==> src/rtl/debouncer_multi.sv <==
// rtl/debouncer_multi.sv - multi-channel synchronising debouncer with rise/fall/any-change pulses
module debouncer_multi #(
  parameter int   WIDTH       = 4,
  parameter int   N           = 4,
  parameter int   PRESCALE    = 1,
  parameter int   SYNC_STAGES = 2,
  parameter logic RESET_VAL   = 1'b0
) (
  input  logic             clk,
  input  logic             rst,
  input  logic [WIDTH-1:0] noisy_in,
  output logic [WIDTH-1:0] clean_out,
  output logic [WIDTH-1:0] rise,
  output logic [WIDTH-1:0] fall,
  output logic             any_change
);

  localparam int              CW        = (N > 1) ? $clog2(N) : 1;
  localparam int              PW        = (PRESCALE > 1) ? $clog2(PRESCALE) : 1;
  localparam logic [CW-1:0]   CNT_LAST  = CW'(N - 1);
  localparam logic [PW-1:0]   PRE_LAST  = PW'(PRESCALE - 1);
  localparam logic [WIDTH-1:0] RESET_VEC = {WIDTH{RESET_VAL}};

  logic [WIDTH-1:0] sync_q [SYNC_STAGES];
  logic [WIDTH-1:0] sync_w;
  logic [PW-1:0]    pre_cnt;
  logic             tick;
  logic [CW-1:0]    cnt_q [WIDTH];
  logic [WIDTH-1:0] flip;

  // Per-channel synchroniser chain; the last stage is the filtered view of the pad.
  always_ff @(posedge clk or posedge rst) begin
    if (rst) begin
      for (int s = 0; s < SYNC_STAGES; s++) begin
        sync_q[s] <= RESET_VEC;
      end
    end else begin
      sync_q[0] <= noisy_in;
      for (int s = 1; s < SYNC_STAGES; s++) begin
        sync_q[s] <= sync_q[s-1];
      end
    end
  end

  assign sync_w = sync_q[SYNC_STAGES-1];

  // Free-running prescaler shared by every channel; tick marks its last count.
  always_ff @(posedge clk or posedge rst) begin
    if (rst) begin
      pre_cnt <= '0;
    end else if (tick) begin
      pre_cnt <= '0;
    end else begin
      pre_cnt <= pre_cnt + 1'b1;
    end
  end

  assign tick = (pre_cnt == PRE_LAST);

  // A channel flips when it has mismatched for N ticks, i.e. the counter sits at N-1 on a tick.
  always_comb begin
    flip = '0;
    for (int i = 0; i < WIDTH; i++) begin
      flip[i] = (sync_w[i] != clean_out[i]) && tick && (cnt_q[i] == CNT_LAST);
    end
  end

  // Stability counters: cleared on any agreement or on acceptance, advanced only on ticks.
  always_ff @(posedge clk or posedge rst) begin
    if (rst) begin
      for (int i = 0; i < WIDTH; i++) begin
        cnt_q[i] <= '0;
      end
    end else begin
      for (int i = 0; i < WIDTH; i++) begin
        if ((sync_w[i] == clean_out[i]) || flip[i]) begin
          cnt_q[i] <= '0;
        end else if (tick) begin
          cnt_q[i] <= cnt_q[i] + 1'b1;
        end
      end
    end
  end

  // Clean level and edge pulses are registered together so pulses align with the level change.
  always_ff @(posedge clk or posedge rst) begin
    if (rst) begin
      clean_out  <= RESET_VEC;
      rise       <= '0;
      fall       <= '0;
      any_change <= 1'b0;
    end else begin
      clean_out  <= clean_out ^ flip;
      rise       <= flip & sync_w;
      fall       <= flip & ~sync_w;
      any_change <= |flip;
    end
  end

endmodule

==> config.mk <==
export PLATFORM = ihp-sg13g2
export DESIGN_NAME = debouncer_multi
export DESIGN_NICKNAME = d
export VERILOG_FILES = /design/src/rtl/debouncer_multi.sv
export SDC_FILE = /design/constraint.sdc
export NUM_CORES = 1
export LEC_CHECK = 0
export ABC_AREA = 1
export BUFFER_PORTS_ARGS = -buffer_cell sg13g2_buf_1
export CORE_MARGIN = 20
export CORE_UTILIZATION = 44
export DETAILED_ROUTE_END_ITERATION = 8
export GPL_ROUTABILITY_DRIVEN = 0
export PLACE_DENSITY = 0.7
export RECOVER_POWER = 100
export SLEW_MARGIN = 0
export SYNTH_ARGS = -nofsm -noshare
export SYNTH_HDL_FRONTEND = slang
export SYNTH_SLANG_ARGS = --single-unit
export TNS_END_PERCENT = 1
==> constraint.sdc <==
create_clock -name clk -period 2.6 [get_ports clk]
set_input_delay 0.52 -clock clk [delete_from_list [all_inputs] [get_ports clk]]
set_output_delay 0.52 -clock clk [all_outputs]
set_load 0.02 [all_outputs]
==> results of run 1 <==
## power breakdown
part / switching (µW) / total [µW] / internal [µW]
Clock: 90.9 / 162 / 71.0
Combinational: 88.7 / 142 / 53.6
Sequential: 40.6 / 771 / 731
Total: 220 / 1080 / 855
## placed cells by master, fill, tap and decap left out, drive strengths merged
master and n:
nor3 8, xnor2 4, and3 1, nand2 9
dfrbpq 29, inv 12, nor2 16, buf 31
nor2b 1, o21ai 4
## through the flow
stage	worst slack, ns	cells	instance area, µm²
CTS	1.45	115	2100
finish	1.47	115	2100
detailed placement	1.26	103	2000
floorplan	1.37	81	1840
global placement	1.29	103	2000
global route	1.40	115	2100
## cell usage after synthesis (all sizes together)
cell type,number
o21ai,4
nor2,16
nand2,9
nor3,8
nor2b,1
dfrbpq,29
inv,9
xnor2,4
and3,1
## cell families (layout without fill, tap and decap cells)
| family | after synthesis | after routing | synth area share [%] |
|---|---|---|---|
| simple gates | 35 | 35 | 15.0 |
| flops | 29 | 29 | 77.1 |
| compound gates | 4 | 4 | 1.97 |
| xor+xnor | 4 | 4 | 3.15 |
| buf+inv | 9 | 43 | 2.76 |
## worst paths after layout
| path | end | slack (ns) | cells past startpoint |
|---|---|---|---|
| worst max-delay path | clean_out[0] | 1.47 | 1 |
| worst min-delay path | sync_w[3] | 0.20 | 0 |
| worst max register to register | any_change | 1.92 | 5 |
| worst min register to register | sync_w[3] | 0.20 | 0 |
| max in group asynchronous | fall[2] | 1.50 | 4 |
| min in group asynchronous | sync_q[5] | 0.65 | 2 |
## area by class of cell
class	count	share of cell area, %
Clock buffer	9	3.89
Clock inverter	3	0.779
Multi-Input combinational cell	43	17.6
Inverter	9	2.34
Timing Repair Buffer	22	7.61
Sequential cell	29	67.7
## metal layers
layer	part of all wire, %	global-route usage [%]	vias up
Metal1	-	-	346
Metal4	0	0	0
Metal3	45	5.64	0
Metal5	0	0	-
Metal2	55	8.73	246
## state kept, by name, summed over array words and instances, names as in the netlist
name        count
any_change      1
clean_out       4
cnt_q           8
fall            4
rise            4
sync_q          4
sync_w          4
==> impl_metrics.yaml, run 1 <==
setup_path:
  worstPathRequired_ns: 2.08
  path_delay_family: "flip-flops"
  r2r-start: "cnt_q[4]"
  crit_path_start: "clean_out[0]"
  crit_path_start_kind: "register"
  path_buf_inv: 1
  worstPathMaxFanout: 5
  path_cells: "buf_1"
  crit_type: "register to output port"
  slowest_delay_ns: 0.24
  worstPathArrival_ns: 0.61
  worstSetupEndpointType: "output port"
  critPathSlowestCell: "dfrbpq_1"
final_layout:
  fin_nets: 120
  multiInputGateArea_um2: 370
  utilization_pct: 53.9
  ff_latch_area_um2: 1420
  n_antenna_cell: 0
  drive_above_1_share_pct: 7.83
  area_delta_synth_final_pct: 13.9
  fill_cells: 217
clock_tree:
  root_buffer: "buf_2"
  cts_tree: "built"
  clockBufferDepth: 2
  numClockSinks: 29
  post_cts_resized: 0
  cts_hold_buffers: 0
  htreeDepth: 3
  clock_latency_ns: 0.21
  postCtsSetupBuffers: 0
  clk_pin_slew_ns: 0.05
  cts_buffers: 9
timing:
  drv_fanout: 0
  slew_violations: 0
  max_clock_freq_mhz: 885
  hold_viol_final: 0
  fin_crit_sh_pct: 43.5
  holdWs_ns: 0.197
  fin_tns_setup_ns: 0
  min_period_ns: 1.13
  finalSetupViolations: 0
  rsz0062_at_grt: "no"
  clock_skew_ns: 0.00334
  slew_headroom_pct: 91.4
  tightest_slew_ns: 0.216
floorplanning:
  design.die.area_um2: 11000
  placementRows: 16
  die_w_um: 105
  core_um2: 3890
  initial_core_util_pct: 47.3
  pin_count: 19
  taps: 0
  die_y_um: 105
power_and_ir_drop:
  p_per_area_nw_per_um2: 513
  p_total_uw: 1080
  max-vdd-ir-drop_v: 0.00345
  p_leak_uw: 0.121
synth:
  avgSynthCellArea_um2: 22.7
  syn_area_um2: 1840
  synth_top_cell_by_area: "dfrbpq_1"
  synth_top_cell_area_share_pct: 77.1
  ys_seq_area_share_pct: 77.1
  ys_ff_latch: 29
  syn_nets: 87
  synthCells: 81
  synth_area_leaders: "dfrbpq_1 (77%), nor2_1 (6.3%), nor3_1 (3.9%)"
  yosysWarnings: 1
  yosysUniqueCellTypes: 10
grt:
  antenna_found_initial: 0
  grt_start_max_net_pins: 9
  overflow: 0
  first_global_vias: 652
  grt.total_usage_pct: 3.49
  grt_pass1_wl_um: 3890
route:
  drc: 0
  dr.first_iter.drc_count: 8
  vias_per_cell: 5.15
  wl_metal3_um: 1010
  detail_route.wl_per_cell_um: 19.7
  ant_nets: 0
  wl_metal2_um: 1260
  num_vias: 592
  dr.pass1.iters: 3
  wl_metal4_um: 0
  wirelength_um: 2270
place:
  dpl.hpwl_um: 1720
  io_buffers: 18
min_path:
  hp-class: "register to register"
  hp-start: "sync_q[7]"
outcome:
  status: "completed"
job:
  cap_viol_max_count: 0
(Power assumes the default switching activity.)
==> inputs of run 2 (changes only) <==
clock period = 1.1 ns   (was 2.6 ns; I/O delays follow)
==> run 2 against run 1 <==
Cell count unchanged; combinational power increased by 140%; clock power increased by 140%; core utilization unchanged; cell area unchanged; routed wire length increased by 2.4%; worst setup slack got worse by 1.2 ns; sequential share of layout area unchanged; critical path depth unchanged; non-clock buffer count unchanged; clock skew increased by 0.0025 ns; highest routed layer is now Metal4.
==> impl_metrics.yaml, run 2 (synthesis gave the netlist of run 1 again) <==
floorplanning:
  taps: 0
  pin_count: 19
  core_um2: 3890
  initial_core_util_pct: 47.3
  die_y_um: 105
  design.die.area_um2: 11000
  die_w_um: 105
  placementRows: 16
job:
  cap_viol_max_count: 0
power_and_ir_drop:
  p_per_area_nw_per_um2: 1220
  p_leak_uw: 0.123
  max-vdd-ir-drop_v: 0.00724
final_layout:
  ff_latch_area_um2: 1420
  largest_reg_flops: 8
  final_cell_mix: "dfrbpq_1 (29), buf_1 (22), nor2_1 (16), inv_1 (12)"
  fill_cells: 205
  fin_nets: 120
  largest_register: "cnt_q"
  drive_above_1_share_pct: 7.83
  final_common_cell: "dfrbpq_1"
  area_delta_synth_final_pct: 13.9
  n_antenna_cell: 0
  instances_no_fill: 115
  multiInputGateArea_um2: 370
route:
  ant_nets: 0
  vias_per_cell: 5.23
  dr.first_iter.drc_count: 21
  drc: 0
  dr.pass1.iters: 4
  detail_route.wl_per_cell_um: 20.2
  wirelength_um: 2330
  num_vias: 602
setup_path:
  slowest_delay_ns: 0.23
  path_cells: "buf_1"
  crit_type: "register to output port"
  path_buf_inv: 1
  worstPathMaxFanout: 5
  critPathSlowestCell: "dfrbpq_1"
  worstSetupEndpointType: "output port"
  path_delay_family: "flip-flops"
  crit_path_start_kind: "register"
  worstPathArrival_ns: 0.60
  worstPathRequired_ns: 0.88
timing:
  fin_crit_sh_pct: 74.3
  rsz0062_at_grt: "no"
  slew_headroom_pct: 91.4
  tightest_slew_ns: 0.215
  min_period_ns: 0.817
  hold_viol_final: 0
  fin_tns_setup_ns: 0
  clock_skew_ns: 0.00580
  max_clock_freq_mhz: 1220
  drv_fanout: 0
  slew_violations: 0
  finalSetupViolations: 0
clock_tree:
  post_cts_resized: 0
  clk_pin_slew_ns: 0.05
  root_buffer: "buf_2"
  cts_hold_buffers: 0
  htreeDepth: 3
  cts_buffers: 9
  cts_tree: "built"
  clockBufferDepth: 2
  postCtsSetupBuffers: 0
  numClockSinks: 29
  clock_latency_ns: 0.22
grt:
  grt_start_max_net_pins: 9
  grt_pass1_wl_um: 3990
  antenna_found_initial: 0
  first_global_vias: 645
  grt.total_usage_pct: 3.68
  overflow: 0
place:
  io_buffers: 18
  dpl.hpwl_um: 1740
  post-place-cells: 103
outcome:
  status: "completed"
min_path:
  hp-class: "input pin to register"
==> run 2: cell counts in the layout (fill, tap and decap cells not counted) <==
No cell type changed its count.
==> run 2: where the power goes <==
part / internal [µW] / switching, µW
logic: 127 / 217
clock network: 168 / 224
registers: 1730 / 91.5
total: 2020 / 532
==> run 2: through the flow <==
step                hold WS, ns  power (µW)  area [µm²]  setup WS (ns)  util [%]
floorplan                 0.184        2070        1840          0.172         -
global placement          0.184        2170        2020          0.287      51.9
detailed placement        0.185        2190        2020          0.268      51.9
CTS                      0.0646        2580        2120          0.262      54.4
global route             0.0420        2690        2100          0.217      53.9
finish                   0.0757        2550        2100          0.283      53.9
==> run 2: path summary, 6_finish.rpt <==
check | startpoint | endpoint | slack [ns] | cells past startpoint
max in group asynchronous | rst | fall[0] | 0.39 | 4
min | noisy_in[1] | sync_q[5] | 0.08 | 1
min in group asynchronous | rst | sync_q[7] | 0.24 | 2
min reg2reg | sync_q[4] | sync_w[0] | 0.19 | 0
max | clean_out[0] | clean_out[0] | 0.28 | 1
max reg2reg | clean_out[0] | any_change | 0.43 | 4
==> run 2: layer usage <==
layer	track usage (%)	routed length (µm)	vias up
Metal4	0	17	0
Metal2	9.68	1300	249
Metal5	0	0	-
Metal1	-	-	346
Metal3	5.60	1010	7
==> run 2: layout make-up <==
cell class | count | area share (%)
inverter | 9 | 2.34
multi-input combinational | 43 | 17.6
clock inverter | 3 | 0.779
clock buffer | 9 | 3.89
sequential | 29 | 67.7
timing repair buffer | 22 | 7.61
==> inputs of run 3 (changes only) <==
clock period = 0.8 ns   (was 1.1 ns; I/O delays follow)
==> run 3 against run 2 <==
Core utilization rose by 2.0 points; first-iteration DRC count rose by 95%; global-route usage fell by 0.19 points; die area did not move; hold slack improved by 0.12 ns; via count rose by 2.0%; critical path type unchanged.
==> impl_metrics.yaml, run 3 (synthesis gave the netlist of run 1 again) <==
outcome:
  status: "completed"
timing:
  clock_skew_ns: 0.00289
  hold_viol_final: 0
  drv_fanout: 0
  rsz0062_at_grt: "no"
  slew_violations: 0
  fin_crit_sh_pct: 91.5
  min_period_ns: 0.732
  finalSetupViolations: 0
  worst_slack_ns: 0.0679
  max_clock_freq_mhz: 1370
  slew_headroom_pct: 91.5
  fin_tns_setup_ns: 0
  tightest_slew_ns: 0.212
power_and_ir_drop:
  max-vdd-ir-drop_v: 0.00628
  combPwrFrac_pct: 14.1
  p_leak_uw: 0.119
  p_per_area_nw_per_um2: 1630
  p_total_uw: 3550
  intPower_uw: 2800
  switching_share_pct: 21.1
  power_switching_uw: 749
  pwr-share-seq_pct: 70.6
  p_clk_share_pct: 15.2
final_layout:
  area_delta_synth_final_pct: 18.1
  ff_latch_area_um2: 1420
  largest_register: "cnt_q"
  largest_reg_flops: 8
  fin_nets: 125
  final_cell_mix: "dfrbpq_1 (29), buf_1 (20), nor2_1 (16), inv_1 (12), buf_2 (12)"
  drive_above_1_share_pct: 10.0
  n_antenna_cell: 0
  multiInputGateArea_um2: 370
  design_area_um2: 2180
  final_common_cell: "dfrbpq_1"
  fill_cells: 203
setup_path:
  worstPathRequired_ns: 0.64
  path_buf_inv: 1
  path_delay_family: "flip-flops"
  worstPathArrival_ns: 0.57
  worstPathMaxFanout: 4
  critPathSlowestCell: "dfrbpq_1"
  worstSetupEndpointType: "output port"
  crit_path_start_kind: "register"
  slowest_delay_ns: 0.23
  path_cells: "buf_2"
  crit_type: "register to output port"
place:
  io_buffers: 18
  dpl.hpwl_um: 1840
  pre_cts_ws_ns: 0.113
  placedInstanceArea_um2: 2010
job:
  cap_viol_max_count: 0
grt:
  antenna_found_initial: 0
  grtUsagemetal4_pct: 0
  grt_start_max_net_pins: 9
  grt.total_usage_pct: 3.49
  overflow: 0
  first_global_vias: 658
  grt_pass1_wl_um: 3870
  metal3_usage_pct: 5.34
  grt_busiest_layer: "Metal2"
  metal2_usage_pct: 9.14
route:
  vias_per_cell: 5.12
  num_vias: 614
  ant_nets: 0
  drc: 0
  dr.pass1.iters: 4
  detail_route.wl_per_cell_um: 20.2
  wirelength_um: 2430
  dr.first_iter.drc_count: 41
floorplanning:
  die_y_um: 105
  taps: 0
  core_um2: 3890
  pin_count: 19
  initial_core_util_pct: 47.3
  placementRows: 16
  design.die.area_um2: 11000
  die_w_um: 105
clock_tree:
  cts_buffers: 9
  clock_latency_ns: 0.22
  postCtsSetupBuffers: 0
  numClockSinks: 29
  clk_pin_slew_ns: 0.05
  cts_tree: "built"
  clockBufferDepth: 2
  htreeDepth: 3
  root_buffer: "buf_2"
min_path:
  hp-class: "register to register"
run 3: changes by cell type in the layout (fill, tap and decap cells not counted), sizes merged:
cell | previous run | this run
dlygate4sd3 | 0 | 4
buf | 31 | 32
run 3: power by group through the flow:
stage                     sequential (µW)  clock [µW]  combinational (µW)
after floorplan                      2580           0                 265
after global placement               2520           0                 472
after detailed placement             2530           0                 491
after CTS                            2510         561                 495
after global routing                 2530         608                 570
final                                2510         541                 502
run 3: path summary, 6_finish.rpt:
check / from / endpoint / cells past startpoint / slack, ns
worst min-delay path: sync_q[6] / sync_w[2] / 0 / 0.20
worst max register to register: clean_out[1] / any_change / 4 / 0.11
max in group asynchronous: rst / fall[0] / 3 / 0.25
worst min register to register: sync_q[6] / sync_w[2] / 0 / 0.20
min in group asynchronous: rst / rise[3] / 2 / 0.26
worst max-delay path: clean_out[1] / clean_out[1] / 1 / 0.07
run 3: cell type report:
cell class / instances / area share, %
multi-input cells: 43 / 17.0
clock buffers: 9 / 3.75
flip-flops and latches: 29 / 65.3
inverters: 9 / 2.25
clock inverters: 3 / 0.751
repair buffers: 27 / 10.9
run 3: per-layer routing:
layer	routed length, µm	share of wire, %
Metal5	0	0
Metal4	22	0.91
Metal3	979	40
Metal2	1430	59
run 3: stage by stage:
step | util, % | std cells | hold slack [ns]
after floorplan | - | 81 | 0.184
after global placement | 51.8 | 104 | 0.185
after detailed placement | 51.8 | 104 | 0.186
after CTS | 54.3 | 116 | 0.00764
after global routing | 55.9 | 120 | 0.197
final | 55.9 | 120 | 0.199
run 3: worst register-to-register path, stage by stage, from the launching register on:
cell and delay, ns:
dfrbpq_1 0.23, xnor2_1 0.16, nor2b_1 0.07, nor2_1 0.07, nand2_1 0.05
run 3: timing repair:
action                                  CTS  global route
hold buffers                              0             4
endpoints found under the setup margin    0             3
hold endpoints to repair                  0             4
resized for setup                         0             3
